File: src/rtl/lsu_mem_ctrl.sv
// lsu_mem_ctrl: load/store controller between the EX/MEM stage and the data memory.
// Accepts one request at a time. Loads are extended to 64 bits. Doubleword stores
// write directly. Byte, half and word stores read, merge and write back the whole
// 8-byte memory word. Accesses past the top of memory are faulted without any
// memory traffic.
//
// Ports:
//   clk, reset_n                    clock, asynchronous active-low reset
//   req_valid / req_ready           request handshake
//   req_load, req_store, funct3     request kind and RV64 size code
//   addr, store_data                byte address and store value
//   resp_valid, resp_fault          one-cycle completion pulse and fault flag
//   load_data                       extended load result; holds between loads
//   mem_addr, mem_write_data        data memory address and write value
//   mem_read, mem_write             data memory strobes
//   mem_read_data                   combinational read data at mem_addr
module lsu_mem_ctrl #(
    parameter int unsigned MEM_BYTES = 64
) (
    input  logic        clk,
    input  logic        reset_n,
    input  logic        req_valid,
    output logic        req_ready,
    input  logic        req_load,
    input  logic        req_store,
    input  logic [2:0]  funct3,
    input  logic [63:0] addr,
    input  logic [63:0] store_data,
    output logic        resp_valid,
    output logic        resp_fault,
    output logic [63:0] load_data,
    output logic [63:0] mem_addr,
    output logic [63:0] mem_write_data,
    output logic        mem_write,
    output logic        mem_read,
    input  logic [63:0] mem_read_data
);

    localparam int unsigned XLEN      = 64;
    localparam logic [63:0] TOP_BASE  = 64'(MEM_BYTES - 8);
    localparam logic [63:0] MEM_LIMIT = 64'(MEM_BYTES);

    typedef enum logic [2:0] {
        ST_IDLE,
        ST_LD_RD,
        ST_RMW_RD,
        ST_WR,
        ST_RESP
    } state_t;

    state_t r_state;
    state_t w_next;

    logic [2:0]      r_funct3;
    logic            r_fault;
    logic [63:0]     r_base;
    logic [2:0]      r_off;
    logic [XLEN-1:0] r_store_data;
    logic [XLEN-1:0] r_wbuf;
    logic [XLEN-1:0] r_load_data;

    logic            w_accept;
    logic [63:0]     w_size;
    logic [63:0]     w_base;
    logic [2:0]      w_off;
    logic            w_fault;
    logic [5:0]      w_shift;
    logic [XLEN-1:0] w_mask;
    logic [XLEN-1:0] w_rd_shift;

    // Low-order byte mask for an access of the given size code.
    function automatic logic [XLEN-1:0] size_mask(input logic [1:0] sz);
        logic [XLEN-1:0] m;
        case (sz)
            2'd0:    m = 64'h0000_0000_0000_00FF;
            2'd1:    m = 64'h0000_0000_0000_FFFF;
            2'd2:    m = 64'h0000_0000_FFFF_FFFF;
            default: m = 64'hFFFF_FFFF_FFFF_FFFF;
        endcase
        return m;
    endfunction

    // Truncate to the access size, then sign- or zero-extend by funct3.
    function automatic logic [XLEN-1:0] extend(input logic [2:0] f3, input logic [XLEN-1:0] v);
        logic [XLEN-1:0] r;
        case (f3)
            3'b000:  r = {{56{v[7]}},  v[7:0]};
            3'b001:  r = {{48{v[15]}}, v[15:0]};
            3'b010:  r = {{32{v[31]}}, v[31:0]};
            3'b100:  r = {56'd0, v[7:0]};
            3'b101:  r = {48'd0, v[15:0]};
            3'b110:  r = {32'd0, v[31:0]};
            default: r = v;
        endcase
        return r;
    endfunction

    // Request decode: accesses near the top are clamped to the last full
    // 8-byte window and addressed inside it by a byte offset.
    assign w_accept = req_valid & req_ready;
    assign w_size   = 64'(1) << funct3[1:0];
    assign w_base   = (addr <= TOP_BASE) ? addr : TOP_BASE;
    assign w_off    = 3'(addr - w_base);

    // Range test written as addr > limit - size so it cannot overflow.
    assign w_fault  = (addr > (MEM_LIMIT - w_size))
                    | (funct3 == 3'b111)
                    | (req_store & funct3[2])
                    | (req_load == req_store);

    // Byte-lane alignment of the latched request within the memory word.
    assign w_shift    = {r_off, 3'b000};
    assign w_mask     = size_mask(r_funct3[1:0]) << w_shift;
    assign w_rd_shift = mem_read_data >> w_shift;

    // State register.
    always_ff @(posedge clk or negedge reset_n) begin
        if (!reset_n) begin
            r_state <= ST_IDLE;
        end else begin
            r_state <= w_next;
        end
    end

    // Next-state and Moore output decode.
    always_comb begin
        w_next     = r_state;
        req_ready  = 1'b0;
        mem_read   = 1'b0;
        mem_write  = 1'b0;
        resp_valid = 1'b0;
        resp_fault = 1'b0;
        case (r_state)
            ST_IDLE: begin
                req_ready = reset_n;
                if (w_accept) begin
                    if (w_fault) begin
                        w_next = ST_RESP;
                    end else if (req_load) begin
                        w_next = ST_LD_RD;
                    end else if (funct3[1:0] == 2'b11) begin
                        w_next = ST_WR;
                    end else begin
                        w_next = ST_RMW_RD;
                    end
                end
            end
            ST_LD_RD: begin
                mem_read = 1'b1;
                w_next   = ST_RESP;
            end
            ST_RMW_RD: begin
                mem_read = 1'b1;
                w_next   = ST_WR;
            end
            ST_WR: begin
                mem_write = 1'b1;
                w_next    = ST_RESP;
            end
            ST_RESP: begin
                resp_valid = 1'b1;
                resp_fault = r_fault;
                w_next     = ST_IDLE;
            end
            default: begin
                w_next = ST_IDLE;
            end
        endcase
    end

    // Request latch, write buffer and load result.
    always_ff @(posedge clk or negedge reset_n) begin
        if (!reset_n) begin
            r_funct3     <= 3'd0;
            r_fault      <= 1'b0;
            r_base       <= 64'd0;
            r_off        <= 3'd0;
            r_store_data <= '0;
            r_wbuf       <= '0;
            r_load_data  <= '0;
        end else begin
            case (r_state)
                ST_IDLE: begin
                    if (w_accept) begin
                        r_funct3 <= funct3;
                        r_fault  <= w_fault;
                        // Faulted requests leave the memory-side address untouched.
                        if (!w_fault) begin
                            r_base       <= w_base;
                            r_off        <= w_off;
                            r_store_data <= store_data;
                            if (req_store && (funct3[1:0] == 2'b11)) begin
                                r_wbuf <= store_data;
                            end
                        end
                    end
                end
                ST_LD_RD: begin
                    r_load_data <= extend(r_funct3, w_rd_shift);
                end
                ST_RMW_RD: begin
                    r_wbuf <= (mem_read_data & ~w_mask) | ((r_store_data << w_shift) & w_mask);
                end
                default: begin
                end
            endcase
        end
    end

    assign load_data      = r_load_data;
    assign mem_addr       = r_base;
    assign mem_write_data = r_wbuf;

endmodule
File: config.mk
export PLATFORM = ihp-sg13g2
export DESIGN_NAME = lsu_mem_ctrl
export DESIGN_NICKNAME = d
export VERILOG_FILES = /design/src/rtl/lsu_mem_ctrl.sv
export SDC_FILE = /design/constraint.sdc
export NUM_CORES = 1
export LEC_CHECK = 0
export BUFFER_PORTS_ARGS = -buffer_cell sg13g2_buf_1
export CORE_UTILIZATION = 50
export DETAILED_ROUTE_END_ITERATION = 10
export GPL_TIMING_DRIVEN = 0
export PLACE_DENSITY = 0.77
export SLEW_MARGIN = 5
export SYNTH_ARGS = -nofsm -noshare
export SYNTH_HDL_FRONTEND = slang
export SYNTH_SLANG_ARGS = --single-unit
File: constraint.sdc
create_clock -name clk -period 3.23 [get_ports clk]
set_input_delay 0.646 -clock clk [delete_from_list [all_inputs] [get_ports clk]]
set_output_delay 0.646 -clock clk [all_outputs]
set_load 0.02 [all_outputs]
==> summary.md, run 1 <==
| Metric | Value |
|---|---|
| Setup Buffers After CTS | `0` |
| Gr usage total | `15.5%` |
| Post-route DRC | `0` |
| Rows | `57` |
| HP Class | `reg -> reg` |
| Power Internal | `5.06 mW` |
| Vias in the first global route | `13365` |
| Final-report hold violation count | `0` |
| Skew-Pair Late Insertion Delay | `0.31 ns` |
| Max-slew headroom | `76.3%` |
| Outcome | `completed` |
| Syn-to-layout area delta | `21.4%` |
| Routed WL per cell | `41.9 um` |
| Pwr Total | `6.22 mW` |
| FMAX | `0.348 GHz` |
| Crit path max fanout | `8` |
| Critical path arrival | `3.06 ns` |
| WP buf/inv | `9` |
| Worst setup EP type | `flip-flop` |
| Root Driver | `buf_8` |
| Port-buffer cells | `337` |
| Num CTS Buffers | `31` |
| Crit-path most repeated cell | `buf_1` |
| Combinational share of power | `9.5%` |
| Clock sinks | `208` |
| Yosys synthesis warning count | `1` |
| Starting DRT DRC Count | `1343` |
| Final ANT Viol Nets | `0` |
| Post-synthesis register bit count | `208` |
| Reg2reg end | `load_data[14]` |
| Area after DPL | `28100 sq um` |
| Most frequent cells in the layout | `buf_1, mux2_1, dfrbpq_1, nand2_1, a22oi_1` |
| Cell count after synthesis | `1356` |
| Die Area | `65300 sq um` |
| Syn Area/Cell | `17.9 sq um` |
| Core box area | `47400 sq um` |
| Kind of critical path | `in -> reg` |
| I/O pin cnt | `397` |
| Endpoints failing setup | `0` |
| Hold path cells | `2` |
| Final Util | `62.3%` |
| Setup Skew | `0.0132 ns` |
| Top FF cell, synth | `dfrbpq_1` |
| RR Startpoint | `r_off[0]` |
| Switching Power | `1.15 mW` |
| RSZ-0062 raised after global routing | `no` |
| CTS H-tree lvls | `2` |
| Clk pwr share | `34.1%` |
| Switching part of the total | `18.6%` |
| Netlist Area Pre-Place | `24300 sq um` |
| Global route total overflow | `0` |
| Post-synth cell types | `31` |
| # hold bufs at CTS | `0` |
| Tcrit/Tclk final | `89.0%` |
| VDD IR max | `3.45 mV` |
| R2R Setup Slk | `0.65 ns` |
| Register area share after synthesis | `41.9%` |
| Req. time, crit path | `3.41 ns` |
| CP max stage cell | `buf_1` |
| Synth area leader | `dfrbpq_1` |
| R2r worst-path depth | `13` |
| Slowest stage delay, CP | `0.38 ns` |
| Ant diodes | `0` |
| Tmin final | `2.88 ns` |
| Die X | `255 um` |
| Post-synth top area share | `41.9%` |
| Synth area leaders | `dfrbpq_1, mux2_1, mux4_1, a22oi_1, buf_1` |
| Final WL | `80200 um` |
| Pin slew with the least headroom to its limit | `0.594 ns` |
| Max-fanout violation count | `0` |
| Layout cell share with drive strength beyond 1 | `5.18%` |
| Vias | `13521` |
| PostCTS Resize Cnt | `0` |
| Hold_sp | `load_data[2]` |
| Global placement routability congestion | `0.590` |
| Final instance area | `29500 sq um` |
| Place WS | `-0.0255 ns` |
| Setup ws final | `0.355 ns` |
| Pwr Density | `211 nW/um^2` |
| Nets@finish | `2113` |
| Top delay family on crit path | `buffers and inverters` |
| Total negative setup slack | `0 ns` |
| Dpl hpwl | `67900 um` |
| Most common cell after layout, fill and taps aside | `buf_1` |
| Leak | `1300 nW` |
| Vias/cell | `7.07` |
| First-pass iteration count of the detailed router | `5` |
| Max Cap Viol | `0` |
| Antenna violations before repair | `0` |
| Cells along the critical path | `buf_1 -> buf_1 -> buf_1 -> buf_1 -> buf_1 -> and3_1 -> and2_1 -> nand4_1 -> buf_8 -> buf_1 -> buf_16 -> buf_1 -> mux2_1` |
| Starting Density | `51.3%` |
| Hold worst-path end | `load_data[2]` |
| TritonCTS clock tree | `done` |
| Tap cells | `0` |
| CP startpoint kind | `primary input` |
| First-pass GRT wire length | `111000 um` |
| Sequential share of power | `56.4%` |
| Largest net degree at the start of global routing | `9` |
| Final Slew Violations | `0` |
| Worst-path clk slew | `0.03 ns` |
| Maximum buffer depth of the clock tree | `3` |
| Die Ht | `255 um` |
## power by group through the flow
stage / logic [mW] / registers, mW / clock network (mW)
after floorplan: 0.271 / 3.55 / 0
after global placement: 0.538 / 3.58 / 0
after detailed placement: 0.569 / 3.53 / 0
after CTS: 0.573 / 3.50 / 2.11
after global routing: 0.630 / 3.51 / 2.20
final: 0.591 / 3.50 / 2.12
## how the worst max path moves through the flow
stage	from	to	cells after the start	slack (ns)
2_1_floorplan	addr[47]	mem_write_data[37]	8	1.33
3_3_place_gp	reset_n	mem_write_data[37]	9	-3.32
3_5_place_dp	reset_n	r_store_data[49]	13	-0.03
4_1_cts	reset_n	r_store_data[49]	13	0.29
5_1_grt	reset_n	r_store_data[32]	13	0.16
6_report	reset_n	r_store_data[49]	13	0.35
## logic make-up (layout without fill, tap and decap cells)
family | after synthesis | in the layout | share of synthesized area (%)
buffers and inverters | 238 | 738 | 8.29
other | 1 | 58 | 0.0299
and+or+nand+nor | 319 | 319 | 11.5
DFF | 208 | 208 | 41.9
AOI/OAI and AO/OA | 273 | 273 | 11.0
muxes | 317 | 317 | 27.2
## registers in the layout, indices dropped and copies added (netlist names)
register        count
r_funct3            3
r_off               3
r_state             3
mem_write_data     64
r_fault             1
mem_addr            6
load_data          64
r_store_data       64
## worst min-delay path, delay by kind of cell (launching register included)
family           cells  cell delay (ns)
AND/OR/NAND/NOR      1             0.04
AO/OA/AOI/OAI        1             0.04
flip-flops           1             0.17
## layout make-up
class | instances | area, sq um
fillers | 2409 | 17900
multi-input cells | 909 | 12100
flip-flops and latches | 208 | 10200
repair buffers | 467 | 3390
plain buffers | 174 | 1660
clock buffers | 33 | 1390
tie cells | 58 | 421
inverters | 64 | 350
## through the flow
step                      instances  hold WS [ns]
after detailed placement       1880         0.275
after CTS                      1913         0.282
after global placement         1750         0.269
final                          1913         0.281
after global routing           1913         0.293
after floorplan                1413         0.268
## per-layer routing
metal / vias to the layer above / track usage (%) / wire length, um
Metal1: 6069 / - / -
Metal2: 6249 / 35.5 / 35000
Metal3: 1041 / 24.4 / 34400
Metal4: 162 / 3.19 / 9400
Metal5: - / 0.302 / 1400
## Yosys cell counts, types with 5 or more instances
cell type	n
nor4_2	12
buf_4	5
o21ai_1	99
and2_1	48
mux2_1	272
or2_1	8
buf_1	124
nor2_1	44
a21oi_1	60
nand3_1	25
mux4_1	43
dfrbpq_1	208
a22oi_1	111
nor3_1	10
buf_16	7
nor2b_1	6
buf_2	36
nand2_1	121
nand4_1	8
nand2b_1	26
inv_1	63
Note: power is estimated with default switching activity, not from simulation.
==> run 2, diff against run 1 <==
Settings changed: BUFFER_PORTS_ARGS -buffer_cell sg13g2_buf_1 to not set, DONT_BUFFER_PORTS set to 1, PLACE_DENSITY 0.77 to 0.68.
==> summary.md, run 2 (same netlist as run 1, synthesis figures left out) <==
| Metric | Value |
|---|---|
| Die X | `255 um (unchanged)` |
| Tmin final | `2.79 ns (-0.0902 ns)` |
| Worst setup EP type | `primary output` |
| Pwr Total | `6.05 mW (-2.8%)` |
| CTS H-tree lvls | `2 (unchanged)` |
| Pin slew with the least headroom to its limit | `0.613 ns (+0.0192 ns)` |
| Max-slew headroom | `75.5% (-0.77 points)` |
| PostCTS Resize Cnt | `0 (unchanged)` |
| Final ANT Viol Nets | `0 (unchanged)` |
| Die Ht | `255 um (unchanged)` |
| Global Route Metal3 Usage | `23.9% (-0.55 points)` |
| Vias | `11933 (-12%)` |
| Worst setup path startpoint | `r_state[2]` |
| Max Cap Viol | `0 (unchanged)` |
| VDD IR max | `8.18 mV (+140%)` |
| Most common cell after layout, fill and taps aside | `mux2_1` |
| Core box area | `47400 sq um (unchanged)` |
| Hold path cells | `1 (-1)` |
| Final Util | `56.5% (-5.7 points)` |
| Setup Buffers After CTS | `0 (unchanged)` |
| Rows | `57 (unchanged)` |
| HP Class | `reg -> reg` |
| First-pass GRT wire length | `105000 um (-6.1%)` |
| Setup Skew | `0.00774 ns (-0.00550 ns)` |
| I/O pin cnt | `397 (unchanged)` |
| Place WS | `0.337 ns (+0.362 ns)` |
| First-pass iteration count of the detailed router | `7 (+2)` |
| Post-route DRC | `0 (unchanged)` |
| Clock sinks | `208 (unchanged)` |
| Most frequent cells in the layout | `mux2_1, buf_1, dfrbpq_1, nand2_1, a22oi_1` |
| Kind of critical path | `reg -> out` |
| Maximum buffer depth of the clock tree | `3 (unchanged)` |
| Routed WL per cell | `49.8 um (+19%)` |
| Starting DRT DRC Count | `1219 (-9.2%)` |
| Outcome | `completed` |
| Port-buffer cells | `0 (-100%)` |
| GRT Metal2 Usage | `33.2% (-2.3 points)` |
| RSZ-0062 raised after global routing | `no` |
| Setup ws final | `0.445 ns (+0.0902 ns)` |
| Worst-path clk slew | `0.03 ns (about the same)` |
| Vias/cell | `7.75 (+9.7%)` |
| Global route total overflow | `0 (unchanged)` |
| Ant diodes | `0 (unchanged)` |
| Reg2reg end | `mem_write_data[34]` |
| Req. time, crit path | `2.58 ns (-0.83 ns)` |
| Starting Density | `51.3% (unchanged)` |
| GR Util Metal4 | `3.21% (+0.013 points)` |
| Nets@finish | `1739 (-18%)` |
| Tap cells | `0 (unchanged)` |
| TritonCTS clock tree | `done` |
| Layout cell share with drive strength beyond 1 | `6.43% (+1.3 points)` |
| Total negative setup slack | `0 ns (unchanged)` |
| Critical path arrival | `2.14 ns (-0.92 ns)` |
| GR peak layer | `Metal2` |
| Final WL | `76700 um (-4.4%)` |
| Global placement routability congestion | `0.573 (-2.8%)` |
| Vias in the first global route | `11812 (-12%)` |
| R2r worst-path depth | `13 (unchanged)` |
| Skew-Pair Late Insertion Delay | `0.31 ns (about the same)` |
| Final instance area | `26800 sq um (-9.2%)` |
| Hold worst-path end | `r_state[2]` |
| Final Slew Violations | `0 (unchanged)` |
| Dpl hpwl | `63900 um (-5.9%)` |
| CP startpoint kind | `flip-flop` |
| # hold bufs at CTS | `0 (unchanged)` |
| Max-fanout violation count | `0 (unchanged)` |
| Die Area | `65300 sq um (unchanged)` |
| Pwr Density | `226 nW/um^2 (+7.1%)` |
| Syn-to-layout area delta | `10.2%` |
| Largest net degree at the start of global routing | `211 (+202)` |
| Crit path max fanout | `8 (unchanged)` |
| Area after DPL | `25400 sq um (-9.7%)` |
| Num CTS Buffers | `31 (unchanged)` |
| Tcrit/Tclk final | `86.2% (-2.8 points)` |
| R2R Setup Slk | `0.70 ns (+0.05 ns)` |
| Antenna violations before repair | `0 (unchanged)` |
| Endpoints failing setup | `0 (unchanged)` |
| Hold_sp | `r_state[2]` |
| Final-report hold violation count | `0 (unchanged)` |
| Gr usage total | `14.8% (-0.72 points)` |
| RR Startpoint | `r_off[1]` |
| Leak | `1460 nW (+12%)` |
| FMAX | `0.359 GHz (+3.2%)` |
| Root Driver | `buf_8` |
## run 2: changes by cell type in the layout (fill, tap and decap cells not counted), sizes merged
cell / delta
buf: -374
## run 2: layer usage
layer / vias up / wire, um
Metal1: 5327 / -
Metal2: 5643 / 32800
Metal3: 885 / 34000
Metal4: 78 / 9270
Metal5: - / 608
## run 2: report_power, final
| part | total, mW | internal (mW) | switching (mW) |
|---|---|---|---|
| clock | 2.12 | 1.36 | 0.757 |
| sequential | 3.53 | 3.49 | 0.0411 |
| combinational | 0.392 | 0.154 | 0.238 |
| total | 6.05 | 5.01 | 1.04 |
## run 2: metrics by stage
stage	hold slack, ns	instances
final	0.299	1539
after global routing	0.315	1539
after CTS	0.296	1539
after detailed placement	0.287	1506
after global placement	0.282	1413
after floorplan	0.268	1413
## run 2: layout make-up
cell class	instances	area (sq um)
inverter	64	350
multi-input combinational	909	12100
tie	58	421
timing repair buffer	93	675
sequential	208	10200
buffer	174	1660
fill	2488	20600
clock buffer	33	1390
## run 2: how the worst max path moves through the flow
stage | end | slack [ns]
global placement | mem_write_data[37] | 0.97
floorplan | mem_write_data[37] | 1.33
detailed placement | r_store_data[37] | 0.34
global route | mem_read | 0.35
CTS | mem_read | 0.48
finish | mem_read | 0.44
## run 2: worst max-delay path, cell delays in order, from the launching register on
cell,delay [ns]
dfrbpq_1,0.21
nor2_2,0.09
nand2_1,0.13
buf_1,0.20
buf_1,0.14
buf_1,0.20
buf_1,0.19
buf_1,0.37
nand2_1,0.28
==> run 3, diff against run 2 <==
Settings changed: CAP_MARGIN set to 20, PLACE_DENSITY 0.68 to 0.7.
Clock period 3.23 ns to 2.55 ns, I/O delays scaled along.
==> summary.md, run 3 (same netlist as run 1, synthesis figures left out) <==
| Metric | Value |
|---|---|
| Tmin final | `2.48 ns` |
| RR Startpoint | `r_off[1]` |
| Tcrit/Tclk final | `97.3%` |
| Worst-path clk slew | `0.03 ns (about the same)` |
| Port-buffer cells | `0 (unchanged)` |
| Final Slew Violations | `0 (unchanged)` |
| Hold path cells | `1 (unchanged)` |
| Vias in the first global route | `11721 (-0.77%)` |
| Final instance area | `26800 sq um (about the same)` |
| Place WS | `-0.192 ns (-0.528 ns)` |
| Die Ht | `255 um (unchanged)` |
| CP startpoint kind | `flip-flop` |
| R2R Setup Slk | `0.07 ns (-0.63 ns)` |
| Global route total overflow | `0 (unchanged)` |
| Area after DPL | `25400 sq um (unchanged)` |
| Critical path arrival | `2.67 ns (+0.53 ns)` |
| Starting DRT DRC Count | `1120 (-8.1%)` |
| Pwr Total | `7.65 mW (+27%)` |
| Final ANT Viol Nets | `0 (unchanged)` |
| Dpl cells | `1506 (unchanged)` |
| Max Cap Viol | `0 (unchanged)` |
| R2r worst-path depth | `12 (-1)` |
| Ant diodes | `0 (unchanged)` |
| Maximum buffer depth of the clock tree | `3 (unchanged)` |
| Layout cell share with drive strength beyond 1 | `6.76% (+0.32 points)` |
| Final WL | `76400 um (-0.39%)` |
| Reg2reg end | `load_data[21]` |
| Largest net degree at the start of global routing | `211 (unchanged)` |
| Worst setup EP type | `flip-flop` |
| Num CTS Buffers | `31 (unchanged)` |
| I/O pin cnt | `397 (unchanged)` |
| Most common cell after layout, fill and taps aside | `mux2_1` |
| TritonCTS clock tree | `done` |
| Hold worst-path end | `r_state[2]` |
| Die Area | `65300 sq um (unchanged)` |
| Core box area | `47400 sq um (unchanged)` |
| Vias | `11881 (-0.44%)` |
| First-pass iteration count of the detailed router | `5 (-2)` |
| Starting Density | `51.3% (unchanged)` |
| Post-route DRC | `0 (unchanged)` |
| Crit path max fanout | `8 (unchanged)` |
| Antenna violations before repair | `0 (unchanged)` |
| CTS H-tree lvls | `2 (unchanged)` |
| Setup ws final | `0.0692 ns (-0.376 ns)` |
| Syn-to-layout area delta | `10.2% (about the same)` |
| Clock sinks | `208 (unchanged)` |
| Leak | `1460 nW (+0.41%)` |
| Final-report hold violation count | `0 (unchanged)` |
| Kind of critical path | `reg -> reg` |
| Max-slew headroom | `83.8% (+8.3 points)` |
| Outcome | `completed` |
| Req. time, crit path | `2.74 ns (+0.16 ns)` |
| Dpl hpwl | `63700 um (-0.29%)` |
| VDD IR max | `4.36 mV (-47%)` |
| Hold_sp | `r_state[2]` |
| First-pass GRT wire length | `105000 um (about the same)` |
| Skew-Pair Late Insertion Delay | `0.31 ns (about the same)` |
| Gr usage total | `14.8% (-0.018 points)` |
| Max-fanout violation count | `0 (unchanged)` |
| Total negative setup slack | `0 ns (unchanged)` |
| Final std cells w/o fill | `1539 (unchanged)` |
| Routed WL per cell | `49.6 um (-0.39%)` |
| HP Class | `reg -> reg` |
| FMAX | `0.403 GHz` |
| Pwr Density | `286 nW/um^2 (+27%)` |
| Setup Buffers After CTS | `0 (unchanged)` |
| Setup Skew | `0.00902 ns (+0.00127 ns)` |
| Nets@finish | `1739 (unchanged)` |
| Most frequent cells in the layout | `mux2_1, buf_1, dfrbpq_1, nand2_1, a22oi_1` |
| RSZ-0062 raised after global routing | `no` |
| Root Driver | `buf_8` |
| Endpoints failing setup | `0 (unchanged)` |
| Global placement routability congestion | `0.567 (-1.0%)` |
| Pin slew with the least headroom to its limit | `0.406 ns (-0.208 ns)` |
| Rows | `57 (unchanged)` |
| Die X | `255 um (unchanged)` |
| Tap cells | `0 (unchanged)` |
| Vias/cell | `7.72 (-0.44%)` |
==> run 3: changes by cell type in the layout (fill, tap and decap cells not counted) <==
cell	previous run	this run
nand2_2	0	1
buf_2	36	40
nand2_1	121	120
buf_1	217	213
==> run 3: worst max-delay path, cell delays in order, from the launching register on <==
cell and delay, ns:
dfrbpq_1 0.20, buf_4 0.11, buf_1 0.17, buf_2 0.15, buf_1 0.23, buf_2 0.18, buf_1 0.20, buf_2 0.16
buf_1 0.34, mux4_1 0.32, a22oi_1 0.14, nand2b_1 0.11, a22oi_1 0.05
==> run 3: timing repair <==
item | CTS | global route
gates resized for setup | 1 | 4
setup endpoints to repair | 1 | 34
hold buffers | 0 | 0
hold endpoints to repair | 0 | 0
pin swaps | 0 | 0
==> run 3: area by class of cell <==
type / instances / area, sq um
fillers: 2450 / 20600
multi-input cells: 909 / 12100
flip-flops and latches: 208 / 10200
plain buffers: 174 / 1660
clock buffers: 33 / 1390
repair buffers: 93 / 682
tie cells: 58 / 421
inverters: 64 / 350
==> run 3: worst max path at each step <==
stage / start / endpoint
3_3_place_gp: mem_read_data[63] / load_data[32]
2_1_floorplan: addr[47] / mem_write_data[37]
3_5_place_dp: addr[47] / r_store_data[37]
6_report: r_off[1] / load_data[21]
5_1_grt: r_off[1] / mem_write_data[34]
4_1_cts: r_off[1] / mem_write_data[34]
==> run 3: metal layers <==
| layer | track usage, % | wire length (um) | vias up |
|---|---|---|---|
| Metal5 | 0.260 | 860 | - |
| Metal2 | 32.8 | 32800 | 5584 |
| Metal1 | - | - | 5312 |
| Metal4 | 3.62 | 9210 | 86 |
| Metal3 | 23.7 | 33500 | 899 |
==> run 3: power by group <==
group          total [mW]  switching (mW)  internal (mW)
logic               0.495           0.300          0.195
clock network        2.68           0.954           1.73
registers            4.47          0.0527           4.42
total                7.65            1.31           6.34
==> run 3: metrics by stage <==
step	hold slack (ns)	util [%]
5_1_grt	0.296	56.6
6_report	0.305	56.6
4_1_cts	0.294	56.5
3_5_place_dp	0.298	53.6
3_3_place_gp	0.280	52.2
2_1_floorplan	0.268	-
